File: src/rtl/pending_priority_encoder_pkg.sv
// Shared constants and helpers for the pending priority encoder.
// Optional round-robin search: define PENDING_PRIORITY_ENCODER_RR_EN.
package pending_priority_encoder_pkg;

  localparam int N_DEFAULT = 8;

  // Code width for n request lines (same as $clog2 for n >= 2).
  function automatic int clog2w(input int n);
    int w;
    w = 0;
    for (int i = 0; i < 31; i++)
      if ((1 << i) < n) w = i + 1;
    return (w < 1) ? 1 : w;
  endfunction

  // Round-robin pointer value after reset: search starts at the top line.
  function automatic int rr_reset_ptr(input int n);
    return n - 1;
  endfunction

endpackage

File: src/rtl/pending_priority_encoder_if.sv
// Request/response bundle for the pending priority encoder.
// slave: the encoder side; master: the event source / consumer side.
interface pending_priority_encoder_if
  import pending_priority_encoder_pkg::*;
#(
  parameter int N = N_DEFAULT
);
  localparam int W = clog2w(N);

  logic [N-1:0] req_in;
  logic         out_valid;
  logic         out_ready;
  logic [W-1:0] out_code;
  logic [N-1:0] pending;
  logic         collide;

  modport slave (
    input  req_in, out_ready,
    output out_valid, out_code, pending, collide
  );

  modport master (
    output req_in, out_ready,
    input  out_valid, out_code, pending, collide
  );

endinterface

File: src/rtl/pending_priority_encoder_prio_find.sv
// Combinational find-first-set: scans vec from start downward, wrapping
// from 0 to N-1, and reports the first set index.
module prio_find
  import pending_priority_encoder_pkg::*;
#(
  parameter  int N = N_DEFAULT,
  localparam int W = clog2w(N)
) (
  input  logic [N-1:0] vec,
  input  logic [W-1:0] start,
  output logic         found,
  output logic [W-1:0] idx
);

  logic [W:0] pos;

  // Walk offsets from farthest to nearest so the nearest hit is the last write.
  always_comb begin
    found = 1'b0;
    idx   = '0;
    pos   = '0;
    for (int k = N - 1; k >= 0; k--) begin
      pos = {1'b0, start} + (W+1)'(N) - (W+1)'(k);
      if (pos >= (W+1)'(N)) pos = pos - (W+1)'(N);
      if (vec[pos[W-1:0]]) begin
        found = 1'b1;
        idx   = pos[W-1:0];
      end
    end
  end

endmodule

File: src/rtl/pending_priority_encoder.sv
// Sticky pending register in front of a valid/ready code output.
// Request pulses accumulate; one pending index is emitted per load,
// highest index first (or round-robin with PENDING_PRIORITY_ENCODER_RR_EN).
module pending_priority_encoder
  import pending_priority_encoder_pkg::*;
#(
  parameter int N = N_DEFAULT
) (
  input logic clk,
  input logic rst,
  pending_priority_encoder_if.slave bus
);

  localparam int W = clog2w(N);

  logic [N-1:0] pending_q,   pending_d;
  logic         out_valid_q, out_valid_d;
  logic [W-1:0] out_code_q,  out_code_d;
  logic         collide_q,   collide_d;

  logic         load;
  logic         do_load;
  logic         found;
  logic [W-1:0] sel_idx;
  logic [W-1:0] start;
  logic [N-1:0] clr_mask;

`ifdef PENDING_PRIORITY_ENCODER_RR_EN
  logic [W-1:0] ptr_q, ptr_d;
  assign start = ptr_q;
`else
  assign start = W'(N - 1);
`endif

  // Selection looks only at registered pending bits, never at req_in.
  prio_find #(.N(N)) u_find (
    .vec   (pending_q),
    .start (start),
    .found (found),
    .idx   (sel_idx)
  );

  // Output slot, pending accumulation and collision detect for the next edge.
  always_comb begin
    load        = !out_valid_q || bus.out_ready;
    do_load     = load && found;
    clr_mask    = '0;
    out_valid_d = out_valid_q;
    out_code_d  = out_code_q;
    if (do_load) clr_mask[sel_idx] = 1'b1;
    if (load) out_valid_d = found;
    if (do_load) out_code_d = sel_idx;
    // Set wins over clear: a request on the bit being loaded is a new event.
    pending_d = (pending_q & ~clr_mask) | bus.req_in;
    // A hit on a bit that stays pending merges into the existing event.
    collide_d = |(bus.req_in & pending_q & ~clr_mask);
  end

`ifdef PENDING_PRIORITY_ENCODER_RR_EN
  // Next search starts just below the index just handed out.
  always_comb begin
    ptr_d = ptr_q;
    if (do_load) ptr_d = (sel_idx == '0) ? W'(N - 1) : sel_idx - 1'b1;
  end

  // Round-robin pointer register.
  always_ff @(posedge clk or posedge rst) begin
    if (rst) ptr_q <= W'(rr_reset_ptr(N));
    else     ptr_q <= ptr_d;
  end
`endif

  // State registers; reset drops any held code and all pending events.
  always_ff @(posedge clk or posedge rst) begin
    if (rst) begin
      pending_q   <= '0;
      out_valid_q <= 1'b0;
      out_code_q  <= '0;
      collide_q   <= 1'b0;
    end else begin
      pending_q   <= pending_d;
      out_valid_q <= out_valid_d;
      out_code_q  <= out_code_d;
      collide_q   <= collide_d;
    end
  end

  assign bus.pending   = pending_q;
  assign bus.out_valid = out_valid_q;
  assign bus.out_code  = out_code_q;
  assign bus.collide   = collide_q;

endmodule

File: src/flat_wrapper.sv
// flat-port wrapper written by rule: the top's interface ports become plain ports
module pending_priority_encoder_flat import pending_priority_encoder_pkg::*;
#(
  parameter int N = N_DEFAULT
)
  (clk, rst, bus_req_in, bus_out_ready, bus_out_valid, bus_out_code, bus_pending, bus_collide);
  pending_priority_encoder_if #(.N(N)) bus_i ();
  input logic clk;
  input logic rst;
  input wire logic [$bits(bus_i.req_in)-1:0] bus_req_in;
  input wire logic [$bits(bus_i.out_ready)-1:0] bus_out_ready;
  output wire logic [$bits(bus_i.out_valid)-1:0] bus_out_valid;
  output wire logic [$bits(bus_i.out_code)-1:0] bus_out_code;
  output wire logic [$bits(bus_i.pending)-1:0] bus_pending;
  output wire logic [$bits(bus_i.collide)-1:0] bus_collide;
  assign bus_i.req_in = bus_req_in;
  assign bus_i.out_ready = bus_out_ready;
  assign bus_out_valid = bus_i.out_valid;
  assign bus_out_code = bus_i.out_code;
  assign bus_pending = bus_i.pending;
  assign bus_collide = bus_i.collide;
  pending_priority_encoder #(.N(N)) u_core (.clk(clk), .rst(rst), .bus(bus_i));
endmodule
File: config.mk
export PLATFORM = asap7
export DESIGN_NAME = pending_priority_encoder_flat
export DESIGN_NICKNAME = d
export VERILOG_FILES = /design/src/rtl/pending_priority_encoder_pkg.sv /design/src/rtl/pending_priority_encoder_if.sv /design/src/rtl/pending_priority_encoder_prio_find.sv /design/src/rtl/pending_priority_encoder.sv /design/src/flat_wrapper.sv
export SDC_FILE = /design/constraint.sdc
export NUM_CORES = 1
export LEC_CHECK = 0
export BUFFER_PORTS_ARGS = -buffer_cell BUFx2_ASAP7_75t_R
export CORE_MARGIN = 1
export CORE_UTILIZATION = 40
export CORNER = BC
export CTS_CLUSTER_DIAMETER = 8
export CTS_CLUSTER_SIZE = 8
export DETAILED_ROUTE_END_ITERATION = 8
export PLACE_DENSITY = 0.65
export SYNTH_ARGS = -nofsm -noshare
export SYNTH_HDL_FRONTEND = slang
export SYNTH_SLANG_ARGS = --single-unit
File: constraint.sdc
# times in ps, capacitances in fF
create_clock -name clk -period 510 [get_ports clk]
set_clock_uncertainty 20 [all_clocks]
set_input_delay 0 -clock clk [delete_from_list [all_inputs] [get_ports clk]]
set_output_delay 0 -clock clk [all_outputs]
set_load 5 [all_outputs]
# --- Yosys cells after proc, flatten, opt, wreduce, memory -nomap -nowiden ---
# Cells that the tools add are included.
word_totals:
  inputBits: 11
  register_bits: 13
  elab_cells: 34
op_classes:
  reduce_logical: 5
  muxes: 18
  magnitude_cmp: 2
  bitwise_logic: 5
ops:
  columns: ["op", "count"]
  rows:
  - ["bitwise AND 8 bit", 3]
  - ["2-to-1 mux 3 bit", 6]
  - ["2-to-1 mux 1 bit", 10]
  - ["2-to-1 mux 8 bit", 1]
  - ["inverter 8 bit", 1]
  - ["OR 8 bit", 1]
  - ["OR reduction 8 bit", 1]
  - ["less-than comparator 3 x 4 -> 1 bit (second input constant)", 1]
  - ["demux 1 bit (select 3 bit)", 1]
  - [">= comparator 3 x 1 -> 1 bit (second input constant)", 1]
  - ["logical AND 1 bit", 2]
  - ["zero test 1 bit", 1]
  - ["logical OR 1 bit", 1]

# --- Depth between registers and ports, before layout ---
# Gate-level depths: netlist (run 1).
logic_depth:
  depth_word: 15
  depth_mapped: 7
  depth_no_buf: 6

# --- Hierarchy ---
# From an unflattened synthesis (run 1), not the netlist that was laid out.
hier_totals:
  hier_cells: 192
  area_unflattened_um2: 22.803
modules_own_cells:
  columns: ["mod", "instances", "area_per_inst_um2", "seq_area_each_um2", "cells_each"]
  rows:
  - ["prio_find", 1, 13.428, 0.000, 126]
  - ["pending_priority_encoder", 1, 9.375, 4.928, 66]

# --- Worst setup path after synthesis (run 1) ---
# No wires, ideal clock.
synth_timing:
  path_kind: "flip-flop to flip-flop"
  startpoint: "register u_core.pending_q[3], in the netlist u_core.bus.pending[3]"
  endpoint: "register u_core.collide_q, in the netlist u_core.bus.collide"
  required_time_ps: 484.4
  path_stages_with_launch: 7
  setup_slack_ps: 299.6
  t_arrival_ps: 184.7
  period_less_slack_ps: 210.4
  cell_sequence: "DFFASRHQNx1 -> INVx4 -> AO21x1 -> AO221x2 -> OR3x1 -> AO33x2 -> OR3x2"
synth_via:
  elab_chain_cells: 13
  elab_cells_between_ends: 21
  cone_classes: "order compare: 2; mux: 13; bitwise: 3; reduce/logical: 3"
synth_lines:
  columns: ["element", "line", "rtl"]
  rows:
  - ["start, declared", "pending_priority_encoder.sv:16", "logic [N-1:0] pending_q, pending_d;"]
  - ["start signal, assigned", "pending_priority_encoder.sv:81", "pending_q <= pending_d;"]
  - ["2-to-1 mux 3 bit (5 in series)", "pending_priority_encoder_prio_find.sv:25", "if (vec[pos[W-1:0]]) begin"]
  - ["less-than comparator 3 x 4 -> 1 bit (implied by the code) or >= comparator 3 x 1 -> 1 bit (tied branches)", "pending_priority_encoder.sv:50", "if (do_load) clr_mask[sel_idx] = 1'b1;"]
  - ["logical AND 1 bit (implied by the code)", "pending_priority_encoder.sv:50", null]
  - ["2-to-1 mux 1 bit (implied by the code)", "pending_priority_encoder.sv:50", null]
  - ["demux 1 bit (select 3 bit)", "pending_priority_encoder.sv:50", null]
  - ["2-to-1 mux 8 bit", "pending_priority_encoder.sv:50", null]
  - ["inverter 8 bit", "pending_priority_encoder.sv:56", "collide_d = |(bus.req_in & pending_q & ~clr_mask);"]
  - ["bitwise AND 8 bit (*)", "pending_priority_encoder.sv:56", null]
  - ["OR reduction 8 bit (*)", "pending_priority_encoder.sv:56", null]
  - ["via u_core.collide_d", "pending_priority_encoder.sv:19", "logic collide_q, collide_d;"]
  - ["end signal, assigned", "pending_priority_encoder.sv:84", "collide_q <= collide_d;"]
  - ["end, declared", "pending_priority_encoder.sv:19", null]
# Mark *: on every way through the listed nets, which the timed path passes. The rest lies on a longest branch.
# A chain may end at the register's enable or synchronous reset.

# --- Worst setup path in the final report (run 1) ---
layout_timing:
  startpoint: "register u_core.pending_q[5], in the netlist u_core.bus.pending[5]"
  endpoint: "register u_core.collide_q, in the netlist u_core.bus.collide"
layout_via:
  elab_chain_cells: 11
  elab_cells_between_ends: 17
  cone_classes: "order compare: 2; mux: 9; bitwise: 3; reduce/logical: 3"
layout_lines:
  columns: ["element", "line"]
  rows:
  - ["2-to-1 mux 3 bit (3 in series)", "pending_priority_encoder_prio_find.sv:25"]
  - ["less-than comparator 3 x 4 -> 1 bit (implied by the code) or >= comparator 3 x 1 -> 1 bit (tied branches)", "pending_priority_encoder.sv:50"]
  - ["logical AND 1 bit (implied by the code)", "pending_priority_encoder.sv:50"]
  - ["2-to-1 mux 1 bit (implied by the code)", "pending_priority_encoder.sv:50"]
  - ["demux 1 bit (select 3 bit)", "pending_priority_encoder.sv:50"]
  - ["2-to-1 mux 8 bit", "pending_priority_encoder.sv:50"]
  - ["inverter 8 bit", "pending_priority_encoder.sv:56"]
  - ["bitwise AND 8 bit (*)", "pending_priority_encoder.sv:56"]
  - ["OR reduction 8 bit (*)", "pending_priority_encoder.sv:56"]
  - ["via u_core.collide_d", "pending_priority_encoder.sv:19"]
# Marks and branches as above.

==> impl_metrics.csv, run 1 <==
group,metric,value,unit
run_status,outcome,"finished, final reports clean",
grt,use_m2,0.122,
yosys,synth.area.top_cells,"DFFASRHQNx1 (48%), AO21x1 (6.0%), INVx1 (6.0%), OR2x2 (4.3%), AOI21x1 (3.4%)",
yosys,ys_ff_latch,13,
grt,grt_pass1_wl,404,µm
grt,busiest_layer,"M3",
clock_network,htreeDepth,1,
critical_path,critPathTopFamily,"simple AND/OR/NAND/NOR gates",
power,p_total,0.0768,mW
drt,routed_wirelength,237,µm
clock_network,cts_made_buffers,3,
layout,final_nets,163,
power,irDropWorstVdd,1.93,mV
die,die_w,7.07,µm
yosys,yosysTopAreaCellShare,0.480,
critical_path,r2r-start,"u_core.bus.pending[5]",
die,num_io_pins,24,
drt,drt_pre_antenna_iters,3,
grt,first_global_vias,999,
sta,tns,0,ps
drt,wire_per_inst,1.27,µm
sta,slew_violations,0,
clock_network,cts_tree,"built",
sta,timing.fmax,4610,MHz
yosys,synthCells,74,
yosys,yosysSeqAreaShare,0.480,
yosys,yosys.area.top_type,"DFFASRHQNx1",
critical_path,cp_num_buf_inv,0,
sta,worst_pin_slew,50.5,ps
flow_run,cap_violations,0,
clock_network,clockBufferDepth,2,
critical_path,cp-end-kind,"register",
drt,drtIter0Drc,10,
layout,drive_gt1_frac,0.556,
grt,m3_usage,0.136,
sta,setup_violations,0,
die,dieArea,49.9,µm²
yosys,async_flop_share,1.00,
critical_path,cp-startpoint,"u_core.bus.pending[5]",
yosys,synth_warnings,1,
power,leakage,9.76,nW
critical_path,path_class,"register to register",
yosys,ys_types,26,
critical_path,r2r_setup_slack,293,ps
clock_network,clkSlewWorstSetupHoldPaths,18,ps
sta,min_period,217,ps
clock_network,cts.sinks,13,
yosys,yosysMostFrequentCell,"INVx1",
critical_path,start_kind,"register",
drt,antenna_left,0,
placed_design,dp_hpwl,163,µm
clock_network,worstSkewPairLatency,31,ps
drt,via_per_inst,5.02,
die,core_area,24.4,µm²
clock_network,cts_root_buf,"BUFx2",
drt,drc,0,
critical_path,rr_worst_depth,5,
sta,fin_crit_sh,0.425,
placed_design,io_buffers,23,
sta,rsz0062_at_grt,"no",
die,fp.dieH,7.07,µm
yosys,synth-main-ff-cell,"DFFASRHQNx1",
critical_path,r2r-end,"u_core.bus.collide",
yosys,synth_area,10.3,µm²
yosys,netlist_top_cells_count,"INVx1 (14), DFFASRHQNx1 (13), AO21x1 (7)",
critical_path,cp_cell_sequence,"AND4x2, AO21x2, OR3x1, AO32x1, OR3x2",
grt,grt_util_all_layers,0.0640,
die,initial_core_util,0.421,
critical_path,slowest_stage,"DFFASRHQNx1",
placed_design,gp_congestion,0.491,
clock_network,post_cts.repair.setup_buffers,0,
sta,finalHoldViolCount,0,
drt,vias,939,
critical_path,critical_path_arrival,224,ps
die,rows,18,
power,pwr_density_cell,4650,nW/µm²
grt,grt_util_m4,0.0134,
hold_path,worstHoldPathType,"primary input to asynchronous set/reset pin",
critical_path,crit_path_max_incr_delay,62,ps
sta,relSlewSlack,0.842,
critical_path,crit_required,517,ps
grt,gr-total-overflow,0,
layout,antenna_cells,0,
layout,syn2layout_area_growth,61.1,%
critical_path,critPathMaxFanout,6,
grt,grt_max_degree,14,
layout,fillerInstances,145,
yosys,synth.avg_cell_area,0.139,µm²
cells in the final DEF, fill, tap and decap left out, types with 2 or more instances in the layout:
cell and n:
BUFx2 66, INVx1 14, DFFASRHQNx1 13, TIEHIx1 13, AO21x1 7, OR2x2 5
NOR2x1 3, AND4x1 3, AND2x2 3, NAND2x1 3, AOI21x1 3, INVx4 2
OR3x1 2, AO32x1 2
routing by layer:
layer	wire length [µm]	up-vias
M3	121	52
M4	15	23
M5	19	0
M2	80	475
M7	0	-
M1	-	389
M6	0	0
report_power, final:
| group | internal [mW] | total [mW] | switching [mW] |
|---|---|---|---|
| logic | 0.00928 | 0.0181 | 0.00881 |
| registers | 0.0343 | 0.0355 | 0.00121 |
| clock network | 0.0104 | 0.0232 | 0.0128 |
| total | 0.0540 | 0.0768 | 0.0228 |
cell families (layout without fill, tap and decap cells):
family                 after synthesis  count (layout)  synth area share
AOI/OAI and AO/OA                   20              20             0.219
buffers and inverters               18              83            0.0938
and+or+nand+nor                     22              22             0.203
other                                1              13           0.00426
DFF                                 13              13             0.480
per-stage QoR:
stage          area [µm²]   util  cells  setup WS (ps)  hold WS [ps]
2_1_floorplan        10.8      -     86            300         -18.7
3_3_place_gp         13.4  0.549    144            299         -5.85
3_5_place_dp         13.4  0.549    144            298         -5.76
4_1_cts              16.5  0.677    187            295          2.80
5_1_grt              16.5  0.677    187            290          3.59
6_report             16.5  0.677    187            293          2.69
final cells by class:
class / instances / area, µm² / area share
clock buffers: 4 / 0.292 / 0.0176
flip-flops and latches: 13 / 4.93 / 0.298
tie cells: 13 / 0.569 / 0.0344
repair buffers: 62 / 4.52 / 0.273
well taps: 36 / 1.05 / 0.0635
inverters: 17 / 0.846 / 0.0511
multi-input cells: 42 / 4.33 / 0.262
state kept, by name (all words and copies together) (netlist names):
signal                flops
u_core.bus.out_code       3
u_core.bus.out_valid      1
u_core.bus.collide        1
u_core.bus.pending        8
worst max path at each step:
stage	cells past startpoint	endpoint	slack [ps]
final	5	u_core.bus.collide	293
after global routing	5	u_core.bus.collide	290
after CTS	5	u_core.bus.collide	295
after detailed placement	5	u_core.bus.collide	298
after global placement	5	u_core.bus.collide	299
after floorplan	6	u_core.bus.collide	300
worst register-to-register path, delay by kind of cell (launching register included):
| kind | cells | stage delay [ps] |
|---|---|---|
| DFF | 1 | 62 |
| and+or+nand+nor | 3 | 79 |
| AOI/OAI and AO/OA | 2 | 52 |
what timing repair did:
| action | in CTS | in global routing |
|---|---|---|
| hold endpoints to repair | 25 | 0 |
| gates resized for setup | 0 | 0 |
| hold buffers | 39 | 0 |
Note: power is estimated with default switching activity, not from simulation.
==> inputs of run 2 (changes only) <==
Clock period 510 ps to 220 ps, I/O delays scaled along.
==> impl_metrics.csv, run 2 (synthesis results as in run 1) <==
group,metric,value,unit
die,dieArea,49.9,µm²
clock_network,clockBufferDepth,2,
die,initial_core_util,0.421,
layout,antenna_cells,0,
sta,relSlewSlack,0.843,
flow_run,cap_violations,0,
clock_network,cts_made_buffers,3,
critical_path,rr_worst_depth,6,
clock_network,htreeDepth,1,
clock_network,ctsResizeCount,0,
drt,drtIter0Drc,25,
grt,grt_max_degree,14,
drt,vias,972,
critical_path,crit_required,227,ps
clock_network,post_cts.repair.setup_buffers,0,
drt,routed_wirelength,238,µm
sta,finalHoldViolCount,0,
clock_network,worstSkewPairLatency,31,ps
clock_network,cts_tree,"built",
sta,fin_crit_sh,0.961,
drt,wire_per_inst,1.25,µm
layout,syn2layout_area_growth,63.6,%
layout,drive_gt1_frac,0.565,
die,fp.dieH,7.07,µm
critical_path,critical_path_arrival,219,ps
layout,layout_common_cells,"BUFx2 (66), INVx1 (14), DFFASRHQNx1 (13), TIEHIx1 (13), AO21x1 (7)",
grt,gr-total-overflow,0,
power,irDropWorstVdd,4.11,mV
sta,slew_violations,0,
placed_design,place_area,13.7,µm²
placed_design,gp_congestion,0.478,
sta,min_period,211,ps
sta,rsz0062_at_grt,"no",
sta,tns,0,ps
clock_network,cts.sinks,13,
clock_network,cts_root_buf,"BUFx2",
critical_path,path_class,"register to register",
drt,antenna_left,0,
die,die_w,7.07,µm
sta,setup_violations,0,
layout,largest_reg_flops,8,
drt,drc,0,
critical_path,start_kind,"register",
die,num_io_pins,24,
power,pwr_density_cell,10700,nW/µm²
die,rows,18,
power,leakage,10.0,nW
sta,worst_pin_slew,50.1,ps
drt,via_per_inst,5.12,
grt,first_global_vias,984,
grt,grt_util_all_layers,0.0636,
sta,timing.fmax,4730,MHz
drt,drt_pre_antenna_iters,4,
layout,final_nets,166,
layout,final_common_cell,"BUFx2",
placed_design,dp_hpwl,164,µm
clock_network,clkSlewWorstSetupHoldPaths,18,ps
die,core_area,24.4,µm²
hold_path,worstHoldPathType,"primary input to asynchronous set/reset pin",
placed_design,io_buffers,23,
layout,fillerInstances,152,
critical_path,cp-end-kind,"register",
grt,grt_pass1_wl,403,µm
layout,final_area,16.8,µm²
critical_path,critPathMaxFanout,5,
run_status,outcome,"finished, final reports clean",
clock_network,cts_hold_buf,39,
## run 2: cell count changes in the layout (fill, tap and decap cells not counted), sizes merged
cell and delta:
BUF +3
## run 2: where the power goes
| part | internal [mW] | switching (mW) |
|---|---|---|
| Combinational | 0.0226 | 0.0205 |
| Sequential | 0.0795 | 0.00282 |
| Clock | 0.0242 | 0.0299 |
## run 2: layout make-up
type / count / area, µm² / share of cell area
multi-input cells: 42 / 4.33 / 0.258
flip-flops and latches: 13 / 4.93 / 0.293
repair buffers: 65 / 4.78 / 0.285
clock buffers: 4 / 0.292 / 0.0174
inverters: 17 / 0.846 / 0.0503
well taps: 36 / 1.05 / 0.0625
tie cells: 13 / 0.569 / 0.0339
## run 2: layer usage
| layer | wire (µm) | GRT usage |
|---|---|---|
| M4 | 18 | 0.0200 |
| M7 | 0 | 0 |
| M2 | 82 | 0.123 |
| M3 | 123 | 0.138 |
| M6 | 0 | 0 |
| M5 | 13 | 0.0290 |
## run 2: metrics by stage
stage	hold slack (ps)	total power, mW	setup slack (ps)	cells	utilization
after floorplan	-18.7	0.104	9.65	86	-
after global placement	-5.90	0.114	14.0	147	0.560
after detailed placement	-5.92	0.114	12.6	147	0.560
after CTS	3.04	0.179	9.26	190	0.688
after global routing	3.75	0.185	5.20	190	0.688
final	3.09	0.179	8.68	190	0.688
## run 2: worst max-delay path, stage by stage (launching register included)
cell and delay [ps]:
DFFASRHQNx1 61, INVx4 7, AO21x1 16, AO221x2 29
OR3x1 24, AO33x2 28, OR3x2 22
## run 2: worst paths after layout
check | from | endpoint | slack, ps
max in group asynchronous | rst | u_core.bus.pending[0] | 165
worst max register to register | u_core.bus.pending[3] | u_core.bus.collide | 9
worst min-delay path | rst | u_core.bus.out_code[1] | 3
worst max-delay path | u_core.bus.pending[3] | u_core.bus.collide | 9
worst min register to register | u_core.bus.out_code[2] | u_core.bus.out_code[2] | 19
min in group clk | bus_out_ready | u_core.bus.out_valid | 3
